===== config.mk =====
export PLATFORM = ihp-sg13g2
export DESIGN_NAME = mul_skew_align_acc_flat
export DESIGN_NICKNAME = d
export VERILOG_FILES = /design/src/rtl/mul_skew_align_acc_if.sv /design/src/rtl/mul_skew_align_acc.sv /design/src/flat_wrapper.sv
export SDC_FILE = /design/constraint.sdc
export NUM_CORES = 1
export LEC_CHECK = 0
export BUFFER_PORTS_ARGS = -buffer_cell sg13g2_buf_2
export CAP_MARGIN = 20
export CELL_PAD_IN_SITES_DETAIL_PLACEMENT = 1
export CELL_PAD_IN_SITES_GLOBAL_PLACEMENT = 2
export CORE_ASPECT_RATIO = 1.1
export CORE_UTILIZATION = 38
export DETAILED_ROUTE_END_ITERATION = 8
export HOLD_SLACK_MARGIN = 0.03
export PLACE_DENSITY = 0.91
export SLEW_MARGIN = 15
export SYNTH_ARGS = -nofsm -noshare
export SYNTH_HDL_FRONTEND = slang
export SYNTH_SLANG_ARGS = --single-unit

===== constraint.sdc =====
create_clock -name clk -period 1.75 [get_ports clk]
set_input_delay 0.0875 -clock clk [delete_from_list [all_inputs] [get_ports clk]]
set_output_delay 0.0875 -clock clk [all_outputs]
set_load 0.01 [all_outputs]

===== src/rtl/mul_skew_align_acc_if.sv =====
// Bus between the skewed multiplier side and the realign/accumulate block.
// The master drives issue/clear and the skewed product bits; the slave returns the aligned results.
interface mul_skew_align_acc_if #(
    parameter int unsigned PW    = 11,
    parameter int unsigned ACC_W = 16,
    parameter int unsigned CNT_W = 8
) ();
    logic             in_valid;
    logic             acc_clr;
    logic [PW-1:0]    p_in;
    logic [PW-1:0]    prod_out;
    logic             prod_valid;
    logic [ACC_W-1:0] acc_out;
    logic [CNT_W-1:0] acc_cnt;
    logic             ovf;

    modport master (
        output in_valid, acc_clr, p_in,
        input  prod_out, prod_valid, acc_out, acc_cnt, ovf
    );

    modport slave (
        input  in_valid, acc_clr, p_in,
        output prod_out, prod_valid, acc_out, acc_cnt, ovf
    );
endinterface


===== src/rtl/mul_skew_align_acc.sv =====
// Realigns the bit-skewed product of the 6x6 signed array multiplier and feeds a
// saturating signed accumulator with a saturating product counter.
module mul_skew_align_acc #(
    parameter int unsigned PW    = 11,
    parameter int unsigned SKEW  = 6,
    parameter int unsigned ACC_W = 16,
    parameter int unsigned CNT_W = 8
) (
    input  logic                clk,
    input  logic                rst_n,
    mul_skew_align_acc_if.slave bus
);
    localparam int unsigned EXT_W = ACC_W + 1;
    localparam logic signed [EXT_W-1:0] ACC_MAX = {2'b00, {(ACC_W-1){1'b1}}};
    localparam logic signed [EXT_W-1:0] ACC_MIN = {2'b11, {(ACC_W-1){1'b0}}};
    localparam logic [CNT_W-1:0]        CNT_MAX = '1;

    // Triangular deskew: bit k enters at row k and rides rows k..SKEW-1, i.e. SKEW-k stages.
    logic [SKEW-1:0][SKEW-1:0] row_q, row_d;
    logic [SKEW:0]             tag_q, tag_d;
    logic [PW-1:0]             prod_q, prod_d;
    logic                      prod_valid_q;
    logic [ACC_W-1:0]          acc_q, acc_d;
    logic [CNT_W-1:0]          cnt_q, cnt_d;
    logic                      ovf_q, ovf_d;

    logic                      ready_c;
    logic [PW-1:0]             aligned_c;
    logic signed [EXT_W-1:0]   prod_sext_c, base_c, sum_c;

    for (genvar j = 0; j < SKEW; j++) begin : g_row
        if (j == 0) begin : g_first
            assign row_d[j] = SKEW'(bus.p_in[0]);
        end else begin : g_next
            assign row_d[j] = (row_q[j-1] & ~(SKEW'(1) << j)) | (SKEW'(bus.p_in[j]) << j);
        end
    end

    assign tag_d     = {tag_q[SKEW-1:0], bus.in_valid};
    assign ready_c   = tag_q[SKEW];
    assign aligned_c = {bus.p_in[PW-1:SKEW], row_q[SKEW-1]};

    // Clear wins first, then a coincident product loads on top of the cleared sum.
    always_comb begin
        prod_d      = prod_q;
        acc_d       = acc_q;
        cnt_d       = cnt_q;
        ovf_d       = ovf_q;
        prod_sext_c = EXT_W'($signed(aligned_c));
        base_c      = bus.acc_clr ? '0 : $signed({acc_q[ACC_W-1], acc_q});
        sum_c       = base_c + prod_sext_c;

        if (bus.acc_clr) begin
            acc_d = '0;
            cnt_d = '0;
            ovf_d = 1'b0;
        end

        if (ready_c) begin
            prod_d = aligned_c;
            if (sum_c > ACC_MAX) begin
                acc_d = ACC_MAX[ACC_W-1:0];
                ovf_d = 1'b1;
            end else if (sum_c < ACC_MIN) begin
                acc_d = ACC_MIN[ACC_W-1:0];
                ovf_d = 1'b1;
            end else begin
                acc_d = sum_c[ACC_W-1:0];
            end
            if (bus.acc_clr) begin
                cnt_d = CNT_W'(1);
            end else if (cnt_q != CNT_MAX) begin
                cnt_d = cnt_q + CNT_W'(1);
            end
        end
    end

    always_ff @(posedge clk) begin
        if (rst_n) begin
            row_q        <= '0;
            tag_q        <= '0;
            prod_q       <= '0;
            prod_valid_q <= 1'b0;
            acc_q        <= '0;
            cnt_q        <= '0;
            ovf_q        <= 1'b0;
        end else begin
            row_q        <= row_d;
            tag_q        <= tag_d;
            prod_q       <= prod_d;
            prod_valid_q <= ready_c;
            acc_q        <= acc_d;
            cnt_q        <= cnt_d;
            ovf_q        <= ovf_d;
        end
    end

    assign bus.prod_out   = prod_q;
    assign bus.prod_valid = prod_valid_q;
    assign bus.acc_out    = acc_q;
    assign bus.acc_cnt    = cnt_q;
    assign bus.ovf        = ovf_q;
endmodule


===== src/flat_wrapper.sv =====
// flat-port wrapper written by rule: the top's interface ports become plain ports
module mul_skew_align_acc_flat 
#(
    parameter int unsigned PW    = 11,
    parameter int unsigned SKEW  = 6,
    parameter int unsigned ACC_W = 16,
    parameter int unsigned CNT_W = 8
)
  (clk, rst_n, bus_in_valid, bus_acc_clr, bus_p_in, bus_prod_out, bus_prod_valid, bus_acc_out, bus_acc_cnt, bus_ovf);
  mul_skew_align_acc_if #(.PW(PW), .ACC_W(ACC_W), .CNT_W(CNT_W)) bus_i ();
  input  logic clk;
  input  logic rst_n;
  input wire logic [$bits(bus_i.in_valid)-1:0] bus_in_valid;
  input wire logic [$bits(bus_i.acc_clr)-1:0] bus_acc_clr;
  input wire logic [$bits(bus_i.p_in)-1:0] bus_p_in;
  output wire logic [$bits(bus_i.prod_out)-1:0] bus_prod_out;
  output wire logic [$bits(bus_i.prod_valid)-1:0] bus_prod_valid;
  output wire logic [$bits(bus_i.acc_out)-1:0] bus_acc_out;
  output wire logic [$bits(bus_i.acc_cnt)-1:0] bus_acc_cnt;
  output wire logic [$bits(bus_i.ovf)-1:0] bus_ovf;
  assign bus_i.in_valid = bus_in_valid;
  assign bus_i.acc_clr = bus_acc_clr;
  assign bus_i.p_in = bus_p_in;
  assign bus_prod_out = bus_i.prod_out;
  assign bus_prod_valid = bus_i.prod_valid;
  assign bus_acc_out = bus_i.acc_out;
  assign bus_acc_cnt = bus_i.acc_cnt;
  assign bus_ovf = bus_i.ovf;
  mul_skew_align_acc #(.PW(PW), .SKEW(SKEW), .ACC_W(ACC_W), .CNT_W(CNT_W)) u_core (.clk(clk), .rst_n(rst_n), .bus(bus_i));
endmodule

Yosys cells after proc, flatten, opt, wreduce, memory -nomap -nowiden
Cells that the tools add are included.
Word-level totals
  register bits: 65
  logic and storage cells: 36
  input port bits: 15
Cells by class
  $add $sub $neg: 2
  eq/ne operators: 1
  reductions and logical operators: 1
  muxes and demuxes: 13
  magnitude comparators: 2
  bitwise logic cells: 5
Operator list (number)
  16-bit 2-to-1 mux: 4
  8-bit 2-to-1 mux: 4
  17-bit by 11-bit adder with 17-bit output: 1
  17-bit by 16-bit greater-than comparator with 1-bit output, second input constant: 1
  17-bit by 16-bit less-than comparator with 1-bit output, second input constant: 1
  17-bit 2-to-1 mux: 1
  8-bit by 1-bit adder with 8-bit output, second input constant: 1
  8-bit != test, second input constant: 1
  5-bit by 6-bit OR with 6-bit output: 1
  4-bit by 5-bit OR with 5-bit output: 1
  1-bit 2-to-1 mux: 4
  3-bit by 4-bit OR with 4-bit output: 1
  2-bit by 3-bit OR with 3-bit output: 1
  1-bit by 2-bit OR with 2-bit output: 1
  2-bit nonzero test: 1

Longest topological paths before layout
Gate-level depths: netlist of run 1.
  depth after elaboration: 6
  depth in mapped cells: 11

Worst setup path after synthesis of run 1
No wires, ideal clock.
  kind: reg-to-reg
  start point: register u_core.acc_q[1] (netlist: u_core.bus.acc_out[1])
  end point: register u_core.acc_q[12] (netlist: u_core.bus.acc_out[12])
  setup time: 0.139 ns
  setup slack: 0.117 ns
  data required time: 1.611 ns
  arrival: 1.494 ns
  cell stages (with the launch flop): 10
  path through: dfrbpq_1 -> a22oi_1 -> o21ai_1 -> and4_1 -> nor4_2 -> a221oi_1 -> buf_4 -> mux2_1 -> nand2b_1 -> a221oi_1
On the way
  longest elaborated chain between the ends: 6
  elaborated cells on any way between the ends: 7
RTL lines
  start: declaration: line mul_skew_align_acc.sv:23  | logic [ACC_W-1:0] acc_q, acc_d;
  start signal: assignment: line mul_skew_align_acc.sv:84  | acc_q <= '0;
  start signal: assignment: line mul_skew_align_acc.sv:92  | acc_q <= acc_d;
  17-bit 2-to-1 mux *: line mul_skew_align_acc.sv:50  | base_c = bus.acc_clr ? '0 : $signed({acc_q[ACC_W-1], acc_q});
  17-bit by 11-bit adder with 17-bit output *: line mul_skew_align_acc.sv:51  | sum_c = base_c + prod_sext_c;
  17-bit by 16-bit less-than comparator with 1-bit output: line mul_skew_align_acc.sv:64  | end else if (sum_c < ACC_MIN) begin
  16-bit 2-to-1 mux: line mul_skew_align_acc.sv:64
  16-bit 2-to-1 mux *: line mul_skew_align_acc.sv:61  | if (sum_c > ACC_MAX) begin
  16-bit 2-to-1 mux *: line mul_skew_align_acc.sv:59  | if (ready_c) begin
Mark *: on every way between the ends. The rest lies on a longest branch, timed or not.
A chain may end at the register's enable or synchronous reset.

Final worst setup path of run 1
  start point: register u_core.acc_q[4] (netlist: u_core.bus.acc_out[4])
  end point: register u_core.ovf_q (netlist: u_core.bus.ovf)
On the way
  longest elaborated chain between the ends: 6
  elaborated cells on any way between the ends: 7
RTL lines
  17-bit 2-to-1 mux *: line mul_skew_align_acc.sv:50
  17-bit by 11-bit adder with 17-bit output *: line mul_skew_align_acc.sv:51
  17-bit by 16-bit less-than comparator with 1-bit output: line mul_skew_align_acc.sv:64
  1-bit 2-to-1 mux: line mul_skew_align_acc.sv:64
  1-bit 2-to-1 mux *: line mul_skew_align_acc.sv:61
  1-bit 2-to-1 mux *: line mul_skew_align_acc.sv:59
  end signal: assignment: line mul_skew_align_acc.sv:94  | ovf_q <= ovf_d;
  end: declaration: line mul_skew_align_acc.sv:25  | logic ovf_q, ovf_d;
Marks and branches as above.

==> results of run 1 <==
## worst max-delay path, stage by stage, from the launching register on
cell and delay (ps):
dfrbpq_2 200, or2_1 110, a221oi_1 210, a221oi_1 180
nor4_2 170, a221oi_1 110, buf_2 140, buf_1 140
o21ai_1 120, a21oi_1 110, a21o_1 120
## power by group through the flow
stage / Clock [W] / Sequential (W) / Combinational, W
finish: 0.00118 / 0.00204 / 0.000129
global route: 0.00128 / 0.00204 / 0.000145
CTS: 0.00121 / 0.00204 / 0.000122
detailed placement: 0 / 0.00206 / 0.000106
global placement: 0 / 0.00206 / 0.000104
floorplan: 0 / 0.00205 / 0.0000678
## cells in the mapped netlist
| cell | instances |
|---|---|
| a21o_1 | 6 |
| a21oi_1 | 35 |
| a221oi_1 | 14 |
| a22oi_1 | 5 |
| and2_1 | 5 |
| and2_2 | 1 |
| and3_1 | 3 |
| and4_1 | 6 |
| buf_1 | 16 |
| buf_2 | 1 |
| buf_4 | 1 |
| buf_8 | 1 |
| dfrbpq_1 | 65 |
| inv_1 | 18 |
| mux2_1 | 3 |
| nand2_1 | 59 |
| nand2b_1 | 8 |
| nand3_1 | 13 |
| nand3b_1 | 2 |
| nand4_1 | 4 |
| nor2_1 | 32 |
| nor2_2 | 1 |
| nor2b_1 | 37 |
| nor3_1 | 12 |
| nor4_1 | 2 |
| nor4_2 | 1 |
| o21ai_1 | 32 |
| or2_1 | 6 |
| or3_1 | 3 |
| or4_1 | 1 |
| tiehi | 1 |
| xnor2_1 | 7 |
| xor2_1 | 6 |
## logic make-up (layout without fill, tap and decap cells)
| logic type | count (synthesis) | after routing | synth area share [%] |
|---|---|---|---|
| multiplexers | 3 | 3 | 0.858 |
| AND/OR/NAND/NOR | 196 | 196 | 26.9 |
| AO/OA/AOI/OAI | 92 | 92 | 14.8 |
| flip-flops | 65 | 65 | 50.2 |
| XOR/XNOR | 13 | 13 | 2.97 |
| other | 1 | 65 | 0.114 |
| buffers and inverters | 37 | 171 | 4.12 |
## stage by stage
step | utilization, % | setup slack (ps) | hold slack [ps]
2_1_floorplan | - | 117 | 178
3_3_place_gp | 46.0 | 66.6 | 231
3_5_place_dp | 46.0 | -43.1 | 229
4_1_cts | 50.2 | 9.83 | 35.9
5_1_grt | 51.1 | -103 | 71.9
6_report | 51.1 | 27.1 | 77.4
## state kept, by name, indices dropped and copies added (netlist names)
signal	flops
u_core.bus.acc_out	16
u_core.row_q	15
u_core.bus.prod_out	11
u_core.bus.acc_cnt	8
u_core.tag_q	7
u_core.aligned_c	6
u_core.bus.ovf	1
u_core.bus.prod_valid	1
## layout make-up
type	count	area [µm²]
inverters	18	99.8
flip-flops and latches	65	3200
multi-input cells	304	2940
clock buffers	17	392
tie cells	65	472
repair buffers	121	1130
clock inverters	15	81.6
fillers	1146	7940
## layer usage
| layer | global-route usage, % | part of all wire (%) | vias up |
|---|---|---|---|
| Metal1 | - | - | 1772 |
| Metal3 | 10.1 | 37 | 55 |
| Metal4 | 0.0332 | 2.8 | 0 |
| Metal5 | 0 | 0 | - |
| Metal2 | 20.6 | 61 | 1488 |
## repair_timing
item,in CTS,in global routing
resized for setup,0,21
pin swaps,4,18
gates cloned,0,0
hold buffers,12,1
setup buffers,1,8
hold endpoints to repair,11,1
setup endpoints to repair,12,17
## worst max path at each step
| stage | cells after the start | from | slack, ps | end |
|---|---|---|---|---|
| 2_1_floorplan | 9 | u_core.bus.acc_out[1] | 120 | u_core.bus.acc_out[12] |
| 3_3_place_gp | 11 | bus_acc_clr | 70 | u_core.bus.acc_out[11] |
| 3_5_place_dp | 10 | u_core.bus.acc_out[1] | -40 | u_core.bus.acc_out[11] |
| 4_1_cts | 10 | u_core.aligned_c[4] | 10 | u_core.bus.acc_out[10] |
| 5_1_grt | 10 | u_core.aligned_c[4] | -100 | u_core.bus.acc_out[12] |
| 6_report | 10 | u_core.bus.acc_out[4] | 30 | u_core.bus.ovf |
==> results.toml, run 1 <==
[drt]
drt_iter0_drc = 253
wl_um = 14600
post_drt_via_cell_ratio = 5.48
route.layer.metal2.wl_um = 8830
vias = 3315
drc = 0
dr_wl_metal3_um = 5350
drtAntennaViolNets = 0
metal4WireLength_um = 410
drtPass1Iterations = 4
wl_per_cell_um = 24.1

[floorplan]
dieArea_mm2 = 0.0270
initial_utilization_pct = 39.0
rows = 35
die_y_um = 171
taps = 0
io_pins = 52
die_x_um = 158
design.core.area_mm2 = 0.0163

[final_layout]
area_growth_pct = 31.1
drive_above_1_share_pct = 16.2
instances_no_fill = 605
final_cell_area_mm2 = 0.00832
nets = 607
final_common_cell = "tiehi"
num_antenna_cells = 0
final_cell_mix = "tiehi, dfrbpq_1, buf_2"

[setup_path]
worstPathRequired_ps = 1960
end_kind = "register"
r2r_end = "u_core.bus.ovf"
start_kind = "register"
cp.arrival_ps = 1940
cp_max_fo = 7
reg2reg_slack_ps = 30
reg2regPathDepth = 10
timing.rr.start = "u_core.bus.acc_out[4]"
worstSetupPathType = "register to register"

[yosys]
yosys_warnings = 1
ys_top_cells_by_area = "dfrbpq_1, nand2_1, nor2b_1"
synth.avg_cell_area_um2 = 15.6
synth_cells = 407
syn_area_mm2 = 0.00634
synth_top_area_share_pct = 50.2
synth-seq-cells = 65
ys_seq_area_share_pct = 50.2
synth_top_area_cell = "dfrbpq_1"
synth_cell_types = 33

[min_path]
holdPathEnd = "u_core.bus.acc_out[4]"
min_path_type = "primary input to register"
whs_path_depth = 3
hp-start = "bus_acc_clr"

[grt]
grt_pass1_vias = 3476
track_usage_pct = 7.41
antenna_found_initial = 0
grt_max_degree = 17
grt_pass1_wl_um = 22600
grt_overflow = 0

[power_and_ir_drop]
pwr-share-clk_pct = 35.3
power_w = 0.00335
p_switching_w = 0.000545
p_leak_nw = 479
p_comb_share_pct = 3.9
internal_power_w = 0.00280
power.share.switching_pct = 16.3
cellPowerDensity_mw_per_mm2 = 402
seqPwrFrac_pct = 60.9
peakVddDrop_mv = 10.7

[status]
status = "complete, but fails checks"
failed_checks = "fanout limit"

[place]
routabilityCongestion = 0.485
hpwl_um = 10900
placed_cells = 551
portBuffers = 51
dpl_cell_area_mm2 = 0.00748

[sta]
worst_pin_slew_ps = 345
drv_fanout = 1
max_freq_ghz = 0.580
fin_crit_ps = 1720
setup_viol = 0
relSlewSlack_pct = 86.2
slew_violations = 0
fin_tns_setup_ps = 0
fin_worst_skew_ps = 5.74
rsz0062_at_grt = "true"
min_period_over_period_pct = 98.5
final_hold_viol_count = 0

[cts]
clockBufferDepth = 2
clk_latency_ps = 330
cts.htree.levels = 4
path_clk_slew_ps = 30
clock_tree.root_cell = "buf_4"
cts_buffers = 17
numClockSinks = 65
tritoncts = "done"

[run]
cap_violations = 0
Power figures use the tool's default switching activity.
==> run 2, diff against run 1 <==
Clock period 1.75 ns to 1.6 ns, I/O delays scaled along.
==> run 2 against run 1 <==
Net effect: the flow finishes with violations (fanout limit, setup timing); clock skew decreased by 1.6 ps; sequential share of layout area down 1.3 points; largest cell class unchanged; critical path depth stayed put; clock-buffer cell count stayed put; combinational power increased by 13%; final cell count up 4.8%; clock power increased by 10%.
==> results.toml, run 2 (same netlist as run 1, synthesis figures left out) <==
[status]
status = "complete, but fails checks"
failed_checks = "fanout limit, setup timing"

[final_layout]
instances_no_fill = 634
area_growth_pct = 35.7
num_antenna_cells = 0
final_cell_area_mm2 = 0.00861
nets = 636
final_common_cell = "buf_1"
final_cell_mix = "buf_1, tiehi, dfrbpq_1"
drive_above_1_share_pct = 16.6
largest_reg_flops = 16

[place]
portBuffers = 51
dpl_cell_area_mm2 = 0.00764
hpwl_um = 11300
routabilityCongestion = 0.489
dp_slack_ps = -99.7
placed_cells = 571

[sta]
fin_tns_setup_ps = -884
setup_viol = 15
worst_pin_slew_ps = 391
fin_crit_ps = 1690
drv_fanout = 1
fin_worst_skew_ps = 4.17
rsz0062_at_grt = "true"
final_hold_viol_count = 0
layout_setup_ws_ps = -89.1
holdWs_ps = 59.1
min_period_over_period_pct = 106
relSlewSlack_pct = 84.4
slew_violations = 0
max_freq_ghz = 0.592

[cts]
clock_tree.root_cell = "buf_4"
tritoncts = "done"
clockBufferDepth = 2
numClockSinks = 65
clk_latency_ps = 340
cts.htree.levels = 4
cts_buffers = 17
path_clk_slew_ps = 40

[power_and_ir_drop]
cellPowerDensity_mw_per_mm2 = 427
peakVddDrop_mv = 5.44
p_leak_nw = 453

[setup_path]
reg2regPathDepth = 10
crit_family = "compound AO/OA/AOI/OAI gates"
critPathMaxStageDelay_ps = 200
worstPathRequired_ps = 1780
start_kind = "register"
timing.rr.start = "u_core.bus.acc_out[0]"
cp_max_fo = 8
reg2reg_slack_ps = -90
end_kind = "register"
crit_buf_inv = 2
r2r_end = "u_core.bus.acc_out[4]"
cp.arrival_ps = 1870
path_cells = "a22oi_1, o21ai_1, and3_1, o21ai_1, a221oi_1, buf_2, nand3b_1, buf_8, nand2_1, a221oi_1"
critPathSlowestCell = "o21ai_1"
worstSetupPathType = "register to register"

[floorplan]
die_x_um = 158
io_pins = 52
rows = 35
die_y_um = 171
design.core.area_mm2 = 0.0163
dieArea_mm2 = 0.0270
taps = 0
initial_utilization_pct = 39.0

[grt]
grt_max_degree = 17
grt_pass1_vias = 3606
metal3_usage_pct = 11.2
grt_use_metal4_pct = 0.299
metal2_usage_pct = 20.4
grt_pass1_wl_um = 23500
grt_most_used_layer = "Metal2"
grt_overflow = 0
antenna_found_initial = 0
track_usage_pct = 7.75

[min_path]
hp-start = "bus_p_in[9]"
holdPathEnd = "u_core.bus.acc_out[9]"
whs_path_depth = 4
min_path_type = "primary input to register"

[drt]
drt_iter0_drc = 163
wl_per_cell_um = 23.9
drtAntennaViolNets = 0
post_drt_via_cell_ratio = 5.51
route.layer.metal2.wl_um = 8730
drtPass1Iterations = 4
vias = 3495
metal4WireLength_um = 471
wl_um = 15100
dr_wl_metal3_um = 5930
drc = 0

[run]
cap_violations = 0
## run 2: changes by cell type in the layout (fill, tap and decap cells not counted), sizes merged
| cell | delta |
|---|---|
| buf | +29 |
## run 2: where the power goes
group / switching (W) / internal, W / total [W]
combinational: 0.0000832 / 0.0000631 / 0.000146
sequential: 0.00000551 / 0.00222 / 0.00223
clock: 0.000517 / 0.000782 / 0.00130
## run 2: stage by stage
step / total power, W / utilization, %
6_report: 0.00367 / 52.9
4_1_cts: 0.00369 / 52.2
3_5_place_dp: 0.00237 / 47.0
5_1_grt: 0.00379 / 52.9
3_3_place_gp: 0.00236 / 47.0
2_1_floorplan: 0.00232 / -
## run 2: worst min-delay path, cell delays in order
cell     delay (ps)
buf_2            70
xor2_1           90
nand4_1          60
nand3_1          60
## run 2: worst max-delay path by stage
stage	start	to	slack, ps	cells after the start
2_1_floorplan	u_core.bus.acc_out[0]	u_core.bus.acc_out[12]	7	9
3_3_place_gp	u_core.bus.acc_out[4]	u_core.bus.acc_out[4]	-40	11
5_1_grt	u_core.bus.acc_out[4]	u_core.bus.acc_out[4]	-200	11
4_1_cts	u_core.bus.acc_out[0]	u_core.bus.acc_out[12]	-70	9
6_report	u_core.bus.acc_out[0]	u_core.bus.acc_out[4]	-90	10
3_5_place_dp	u_core.aligned_c[3]	u_core.bus.acc_out[12]	-100	9
## run 2: per-layer routing
| metal | up-vias | part of all wire, % |
|---|---|---|
| Metal4 | 0 | 3.1 |
| Metal1 | 1840 | - |
| Metal3 | 65 | 39 |
| Metal2 | 1590 | 58 |
| Metal5 | - | 0 |
## run 2: layout make-up
class,count,area [µm²]
timing repair buffer,150,1410
inverter,18,98.0
clock inverter,15,81.6
clock buffer,17,392
sequential,65,3200
fill,1181,7650
tie,65,472
multi-input combinational,304,2960
## run 2: timing repair
action                                  4_1_cts  5_1_grt
pin swaps                                    12       20
endpoints found under the setup margin       16       17
resized for setup                            13       12
setup buffers                                14        9
hold endpoints to repair                     13        0
hold buffers                                 13        0
